<file path="src/rtl/gf_inv_1291.sv">
// ============================================================================
// Module   : gf_inv_1291
// Purpose  : GF(1291) inverse via Fermat (a^1289) using one shared multiplier
//            and a Barrett reducer.
// Revision : 1.0
// ============================================================================
`default_nettype none

module gf_inv_1291 (
  input  logic        clk,
  input  logic        rst,
  input  logic        in_valid,
  output logic        in_ready,
  input  logic [10:0] din_a,
  output logic        out_valid,
  input  logic        out_ready,
  output logic [10:0] dout_inv,
  output logic        dout_zero
);

  localparam logic [10:0] c_MODULUS = 11'd1291;
  localparam logic [11:0] c_MOD12   = 12'd1291;
  localparam logic [21:0] c_MU      = 22'd3248;
  localparam logic [10:0] c_EXP     = 11'b10100001001;

  typedef enum logic [1:0] {
    S_IDLE = 2'd0,
    S_SQR  = 2'd1,
    S_MUL  = 2'd2,
    S_DONE = 2'd3
  } state_t;

  state_t      r_state;
  logic [10:0] r_a;
  logic [10:0] r_acc;
  logic [3:0]  r_idx;

  logic [10:0] w_din_red;
  logic [10:0] w_opb;
  logic [21:0] w_prod;
  logic [10:0] w_q;
  logic [10:0] w_t;
  logic [11:0] w_tp;
  logic [11:0] w_r0;
  logic [11:0] w_r1;
  logic [11:0] w_r2;
  logic [10:0] w_red;

  assign w_din_red = (din_a >= c_MODULUS) ? (din_a - c_MODULUS) : din_a;

  // Squaring reuses acc as the second operand; MUL pulls in the stored base.
  assign w_opb  = (r_state == S_MUL) ? r_a : r_acc;
  assign w_prod = {11'd0, r_acc} * {11'd0, w_opb};

  // Barrett: quotient estimate is at most 2 short, so r < 3*1291 fits 12 bits
  // and the subtraction can be done modulo 4096.
  assign w_q  = w_prod[21:11];
  assign w_t  = 11'(({11'd0, w_q} * c_MU) >> 11);
  assign w_tp = {1'b0, w_t} * c_MOD12;
  assign w_r0 = w_prod[11:0] - w_tp;
  assign w_r1 = (w_r0 >= c_MOD12) ? (w_r0 - c_MOD12) : w_r0;
  assign w_r2 = (w_r1 >= c_MOD12) ? (w_r1 - c_MOD12) : w_r1;
  assign w_red = w_r2[10:0];

  always_ff @(posedge clk or posedge rst) begin
    if (rst) begin
      r_state   <= S_IDLE;
      r_a       <= 11'd0;
      r_acc     <= 11'd0;
      r_idx     <= 4'd0;
      in_ready  <= 1'b1;
      out_valid <= 1'b0;
      dout_inv  <= 11'd0;
      dout_zero <= 1'b0;
    end else begin
      case (r_state)
        S_IDLE: begin
          if (in_valid) begin
            r_a      <= w_din_red;
            r_acc    <= w_din_red;
            r_idx    <= 4'd9;
            in_ready <= 1'b0;
            r_state  <= S_SQR;
          end
        end
        S_SQR: begin
          r_acc <= w_red;
          if (c_EXP[r_idx]) begin
            r_state <= S_MUL;
          end else if (r_idx == 4'd0) begin
            out_valid <= 1'b1;
            dout_inv  <= w_red;
            dout_zero <= (r_a == 11'd0);
            r_state   <= S_DONE;
          end else begin
            r_idx <= r_idx - 4'd1;
          end
        end
        S_MUL: begin
          r_acc <= w_red;
          if (r_idx == 4'd0) begin
            out_valid <= 1'b1;
            dout_inv  <= w_red;
            dout_zero <= (r_a == 11'd0);
            r_state   <= S_DONE;
          end else begin
            r_idx   <= r_idx - 4'd1;
            r_state <= S_SQR;
          end
        end
        S_DONE: begin
          if (out_ready) begin
            out_valid <= 1'b0;
            in_ready  <= 1'b1;
            r_state   <= S_IDLE;
          end
        end
        default: r_state <= S_IDLE;
      endcase
    end
  end

endmodule

`default_nettype wire

</file>
<file path="config.mk">
export PLATFORM = ihp-sg13g2
export DESIGN_NAME = gf_inv_1291
export DESIGN_NICKNAME = d
export VERILOG_FILES = /design/src/rtl/gf_inv_1291.sv
export SDC_FILE = /design/constraint.sdc
export NUM_CORES = 1
export LEC_CHECK = 0
export BUFFER_PORTS_ARGS = -buffer_cell sg13g2_buf_2
export CAP_MARGIN = 40
export CORE_MARGIN = 20
export CORE_UTILIZATION = 60
export DETAILED_ROUTE_END_ITERATION = 10
export MAX_ROUTING_LAYER = Metal4
export PLACE_DENSITY = 0.76
export SLEW_MARGIN = 5
export SYNTH_ARGS = -nofsm -noshare
export SYNTH_HDL_FRONTEND = slang
export SYNTH_SLANG_ARGS = --single-unit
</file>
<file path="constraint.sdc">
create_clock -name clk -period 20.3 [get_ports clk]
set_input_delay 1.015 -clock clk [delete_from_list [all_inputs] [get_ports clk]]
set_output_delay 1.015 -clock clk [all_outputs]
set_load 0.01 [all_outputs]
</file>
==> flow_metrics.py, run 1 <==
metrics = {
    "global_routing": {
        "grt_pass1_wl_um": 102500,
        "grt_pass1_vias": 16840,
        "grt_max_degree": 9,
        "antenna_found_initial": 0,
        "grtUsageTotal_pct": 16.23,
        "overflow": 0,
    },
    "detailed_routing": {
        "wl_per_cell_um": 24.37,
        "ant_nets": 0,
        "dr.pass1.iters": 5,
        "drtIter0Drc": 1470,
        "drc": 0,
        "routed_wl_um": 63460,
        "post_drt_via_cell_ratio": 7.065,
        "num_vias": 18400,
    },
    "timing": {
        "worst_slew_margin_rel_pct": 76.75,
        "clock.fmax_mhz": 89.79,
        "hold_violations": 0,
        "tns_ns": 0,
        "fin_crit_ns": 11.14,
        "final-setup-viol-count": 0,
        "fanout_violations": 0,
        "min_period_over_period_pct": 54.86,
        "skew_ns": 0.004914,
        "final_max_slew_viol_count": 0,
        "rsz0062_at_grt": "false",
        "worst_pin_slew_ns": 0.5831,
    },
    "logic_synthesis": {
        "postSynthAreaPerCell_um2": 10.86,
        "synth_area_mm2": 0.02961,
        "synthCells": 2728,
        "synth.most_common_cell": "nand2_1",
        "synth-seq-cells": 42,
        "yosysUniqueCellTypes": 40,
        "yosys-top-cells-count": "411 x nand2_1, 262 x o21ai_1, 233 x xnor2_1, 186 x buf_1, 183 x nor2_1",
        "synthesis.nets": 2743,
        "synth_largest_area_cell": "xnor2_1",
        "yosys_most_used_dff": "dfrbpq_1",
        "ys_seq_area_share_pct": 6.948,
        "ys_top_cells_by_area": "xnor2_1 11%, nand2_1 10%, o21ai_1 8.0%",
        "yosysTopAreaCellShare_pct": 11.42,
        "yosys_warnings": 1,
    },
    "cts": {
        "postCtsResizedCells": 0,
        "clockBufferDepth": 2,
        "cts_setup_buffers": 0,
        "cts_tree": "built",
        "cts_inserted_buffers": 9,
        "clkTransAtPathRegs_ns": 0.03,
        "clkLatencyLatePin_ns": 0.17,
        "clock_sinks": 42,
        "cts_hold_buf": 0,
        "root_buffer": "buf_8",
        "htreeDepth": 3,
    },
    "floorplan": {
        "die_x_um": 262.2,
        "core_area_mm2": 0.04862,
        "die_h_um": 262.2,
        "start_util_pct": 60.91,
        "fp-row-count": 58,
        "dieArea_mm2": 0.06873,
        "pin_count": 29,
        "tap_cells": 0,
    },
    "job": {
        "maxCapViolCount": 0,
    },
    "setup_path": {
        "worst-path-stages": 57,
        "startpoint_type": "flip-flop",
        "slowest_delay_ns": 0.49,
        "path_max_fanout": 8,
        "critPathBufInv": 9,
        "required_ns": 20.35,
        "rr_endpoint": "r_acc[6]",
        "slowest_stage": "a221oi_1",
        "crit_top_cell": "xnor2_1",
        "crit_family": "XOR/XNOR gates",
        "rr_startpoint": "r_state[1]",
        "rr_worst_depth": 57,
        "critPathArrivalTime_ns": 11.19,
        "crit_path_end_kind": "flip-flop",
        "reg2reg_slack_ns": 9.16,
        "cp-startpoint": "r_state[1]",
        "endpoint": "r_acc[6]",
        "critical_path_class": "flip-flop to flip-flop",
    },
    "layout": {
        "diodes": 0,
        "drive_above_1_share_pct": 2.266,
        "finalNetCount": 2615,
        "syn_to_final_growth_pct": -5.269,
        "regArea_mm2": 0.002058,
        "multi_input_area_mm2": 0.02380,
        "num-fill-cells": 2901,
    },
    "run_status": {
        "outcome": "finished clean",
    },
    "place": {
        "place_hpwl_um": 52370,
        "gp_congestion": 0.6815,
        "io_buffer_count": 28,
    },
    "min_path": {
        "hp-start": "dout_inv[6]",
        "hold_path_class": "flip-flop to flip-flop",
    },
}
## registers in the layout, summed over array words and instances (netlist names)
| register | count |
|---|---|
| dout_inv | 11 |
| r_idx | 4 |
| out_valid | 1 |
| r_a | 11 |
| r_state | 2 |
| r_acc | 11 |
| dout_zero | 1 |
| in_ready | 1 |
## how the worst min path moves through the flow
| stage | endpoint | cells past startpoint | slack (ns) |
|---|---|---|---|
| global placement | dout_inv[4] | 2 | 0.27 |
| floorplan | in_ready | 2 | 0.27 |
| global route | dout_inv[8] | 2 | 0.31 |
| finish | dout_inv[6] | 2 | 0.29 |
| CTS | dout_inv[2] | 2 | 0.29 |
| detailed placement | dout_zero | 2 | 0.28 |
## worst min-delay path, cell delays in order (launching register included)
cell and delay [ns]:
dfrbpq_1 0.18, nand2_1 0.04, o21ai_1 0.04
## metrics by stage
step / hold slack [ns] / instance area, um^2 / setup slack [ns] / utilization [%] / instances
finish: 0.2940 / 28050 / 9.163 / 57.70 / 2604
global route: 0.3056 / 28050 / 8.287 / 57.70 / 2604
CTS: 0.2916 / 28050 / 9.375 / 57.70 / 2604
detailed placement: 0.2786 / 27810 / 9.426 / 57.20 / 2589
global placement: 0.2737 / 27810 / 10.10 / 57.20 / 2589
floorplan: 0.2733 / 29610 / 12.44 / - / 2728
## layer usage
metal	global-route usage [%]	part of all wire [%]	vias to the layer above	wire length, um
Metal3	17.35	42	915	26920
Metal2	30.53	50	8457	31720
Metal4	0.4980	7.6	0	4824
Metal1	-	-	9025	-
Metal5	-	0	-	0
## cell families after synthesis
family / synth area share, %
compound gates: 23.78
buf+inv: 12.67
xor+xnor: 15.98
mux: 7.114
simple gates: 33.50
flops: 6.948
## placed cells by master, fill, tap and decap left out, types with 2 or more instances in the layout
cell / netlist / final
mux2_1: 114 / 114
nand2b_1: 53 / 53
inv_2: 2 / 2
nor4_1: 16 / 16
nor2b_1: 31 / 31
or3_1: 19 / 19
buf_1: 186 / 178
or4_1: 15 / 15
xnor2_1: 233 / 233
dfrbpq_1: 42 / 42
nor3_1: 70 / 70
a21o_1: 96 / 96
inv_1: 71 / 77
and2_1: 97 / 97
nand3b_1: 22 / 22
a21oi_2: 7 / 7
nand2b_2: 3 / 3
a22oi_1: 71 / 71
a221oi_1: 67 / 67
nand4_1: 41 / 41
or2_1: 48 / 48
nand3_1: 94 / 94
o21ai_1: 262 / 262
and3_1: 16 / 16
buf_2: 101 / 28
buf_8: 20 / 9
nor4_2: 4 / 4
nand2_1: 411 / 411
a21oi_1: 175 / 175
nand2_2: 2 / 2
xor2_1: 93 / 93
nor2_1: 183 / 183
and4_1: 20 / 20
## layout make-up
type,instances,area share [%]
repair buffers,206,5.510
multi-input cells,2268,84.85
inverters,73,1.429
clock buffers,9,0.7567
flip-flops and latches,42,7.334
clock inverters,6,0.1164
Power of run 1 is left out: the tool's default activity adds up to more than one toggle a clock period on the data nets, which glitch-free logic cannot reach.
==> inputs of run 2 (changes only) <==
ABC_AREA = 1   (was default)
clock period = 11.4 ns   (was 20.3 ns; I/O delays follow)
==> run 2 against run 1 <==
Against the previous run:
- final area is 25% lower
- synthesized area is 27% lower
- via count is 33% lower
- sequential share of layout area is 2.4 points higher
==> flow_metrics.py, run 2 <==
metrics = {
    "run_status": {
        "outcome": "finished clean",
    },
    "setup_path": {
        "slowest_delay_ns": 0.34,
        "slowest_stage": "dfrbpq_1",
        "startpoint_type": "flip-flop",
        "reg2reg_slack_ns": 3.03,
        "critPathArrivalTime_ns": 8.42,
        "rr_worst_depth": 74,
        "required_ns": 11.45,
        "rr_startpoint": "r_state[0]",
        "path_max_fanout": 8,
        "crit_top_cell": "nand2_2",
        "crit_path_end_kind": "flip-flop",
        "rr_endpoint": "r_acc[2]",
        "critical_path_class": "flip-flop to flip-flop",
    },
    "timing": {
        "rsz0062_at_grt": "false",
        "hold_violations": 0,
        "skew_ns": 0.005472,
        "fin_crit_ns": 8.369,
        "final_max_slew_viol_count": 0,
        "final-setup-viol-count": 0,
        "worst_pin_slew_ns": 0.3979,
        "min_period_over_period_pct": 73.41,
        "worst_slew_margin_rel_pct": 84.13,
        "fanout_violations": 0,
        "clock.fmax_mhz": 119.5,
        "tns_ns": 0,
    },
    "place": {
        "place_hpwl_um": 34720,
        "dp.cells": 2086,
        "io_buffer_count": 28,
        "gp_congestion": 0.6662,
    },
    "logic_synthesis": {
        "synth.most_common_cell": "nand2_1",
        "yosys-top-cells-count": "451 x nand2_1, 243 x nand3_1, 219 x nand2_2, 192 x inv_1, 171 x nor2_1",
        "synth_area_mm2": 0.02156,
        "synth-seq-cells": 42,
        "synth_largest_area_cell": "nand2_1",
        "synth_compound_area_share_pct": 9.036,
        "yosys_warnings": 1,
        "yosysTopAreaCellShare_pct": 15.18,
        "synthCells": 2098,
        "synth_xor_area_share_pct": 15.89,
        "synthMuxAreaShare_pct": 0.4207,
        "synth_comb_area_leader": "simple AND/OR/NAND/NOR gates",
        "synth-simple-area-share_pct": 53.03,
        "ys_seq_area_share_pct": 9.541,
        "yosys_most_used_dff": "dfrbpq_1",
        "ys_top_cells_by_area": "nand2_1 15%, nand2_2 11%, nand3_1 10%",
        "yosysUniqueCellTypes": 38,
        "postSynthAreaPerCell_um2": 10.28,
        "synthesis.nets": 2113,
    },
    "cts": {
        "htreeDepth": 3,
        "clock_sinks": 42,
        "postCtsResizedCells": 0,
        "root_buffer": "buf_8",
        "cts_hold_buf": 0,
        "cts_setup_buffers": 0,
        "cts_tree": "built",
        "clkTransAtPathRegs_ns": 0.03,
        "cts_inserted_buffers": 9,
        "clockBufferDepth": 2,
        "clkLatencyLatePin_ns": 0.17,
    },
    "floorplan": {
        "die_x_um": 229.6,
        "fp-row-count": 49,
        "core_area_mm2": 0.03503,
        "die_h_um": 229.6,
        "tap_cells": 0,
        "start_util_pct": 61.56,
        "dieArea_mm2": 0.05271,
        "pin_count": 29,
    },
    "detailed_routing": {
        "ant_nets": 0,
        "num_vias": 12300,
        "wl_per_cell_um": 18.92,
        "drc": 0,
        "top_layer_used": "Metal4",
        "drtIter0Drc": 675,
        "dr.pass1.iters": 5,
        "wl_metal4_um": 1646,
        "routed_wl_um": 39750,
        "post_drt_via_cell_ratio": 5.852,
        "dr_wl_metal3_um": 16600,
        "wl_metal2_um": 21500,
    },
    "layout": {
        "final_common_cell": "nand2_1",
        "drive_above_1_share_pct": 17.23,
        "layout_common_cells": "451 x nand2_1, 243 x nand3_1, 219 x nand2_2",
        "regArea_mm2": 0.002058,
        "reg.largest.list": "dout_inv x11, r_a x11, r_acc x11",
        "diodes": 0,
        "layoutNonFillerInstCount": 2101,
        "multi_input_area_mm2": 0.01690,
        "finalNetCount": 2112,
        "num-fill-cells": 2143,
        "syn_to_final_growth_pct": -2.129,
    },
    "global_routing": {
        "antenna_found_initial": 0,
        "grt_pass1_wl_um": 66050,
        "overflow": 0,
        "grt_pass1_vias": 11760,
        "grtUsageTotal_pct": 13.80,
        "grt_max_degree": 9,
    },
    "min_path": {
        "min_to": "r_acc[5]",
        "hold_path_class": "flip-flop to flip-flop",
        "hold_depth": 2,
        "hp-start": "r_acc[5]",
    },
    "job": {
        "maxCapViolCount": 0,
    },
}
run 2: changes by cell type after synthesis, moves of 76 or more:
cell / change
nand2_2: +217
o21ai_1: -206
buf_1: -175
nand3_1: +149
inv_1: +121
mux2_1: -109
xnor2_1: -102
buf_2: -87
a21o_1: -76
run 2: metrics by stage:
| step | worst slack (ns) | instance area, um^2 | hold WS (ns) | util [%] |
|---|---|---|---|---|
| 2_1_floorplan | 4.821 | 21560 | 0.2788 | - |
| 3_5_place_dp | 3.140 | 20860 | 0.2905 | 59.55 |
| 6_report | 3.031 | 21110 | 0.2970 | 60.25 |
| 3_3_place_gp | 3.376 | 20860 | 0.2848 | 59.55 |
| 5_1_grt | 2.115 | 21110 | 0.3103 | 60.25 |
| 4_1_cts | 3.108 | 21110 | 0.2994 | 60.25 |
run 2: logic make-up (layout without fill, tap and decap cells):
kind of cell | after synthesis | after routing
compound gates | 199 | 199
buf+inv | 303 | 306
simple gates | 1313 | 1313
flops | 42 | 42
xor+xnor | 236 | 236
mux | 5 | 5
run 2: how the worst max path moves through the flow:
stage	start	endpoint	slack (ns)	cells past startpoint
6_report	r_state[0]	r_acc[2]	3.03	74
5_1_grt	r_state[1]	r_acc[2]	2.12	75
4_1_cts	r_state[0]	r_acc[2]	3.11	74
3_5_place_dp	r_state[0]	r_acc[2]	3.14	74
3_3_place_gp	r_state[1]	r_acc[7]	3.38	76
2_1_floorplan	r_state[0]	r_acc[7]	4.82	78
run 2: layer usage:
metal | track usage (%) | vias to the layer above
Metal2 | 25.78 | 5430
Metal5 | - | -
Metal1 | - | 6557
Metal4 | 0.1088 | 0
Metal3 | 15.14 | 309
run 2: worst max-delay path: cells and delay by family, from the launching register on:
kind	cells	cell delay [ns]
AOI/OAI and AO/OA	4	0.65
buffers and inverters	5	0.84
DFF	1	0.34
xor gates and xnor gates	8	1.48
and+or+nand+nor	57	4.96
run 2: area by class of cell:
| cell class | count | area share (%) |
|---|---|---|
| clock inverter | 6 | 0.1547 |
| clock buffer | 9 | 1.006 |
| timing repair buffer | 58 | 2.235 |
| sequential | 42 | 9.749 |
| inverter | 233 | 6.783 |
| multi-input combinational | 1753 | 80.07 |
Power of run 2 is left out for the same reason.
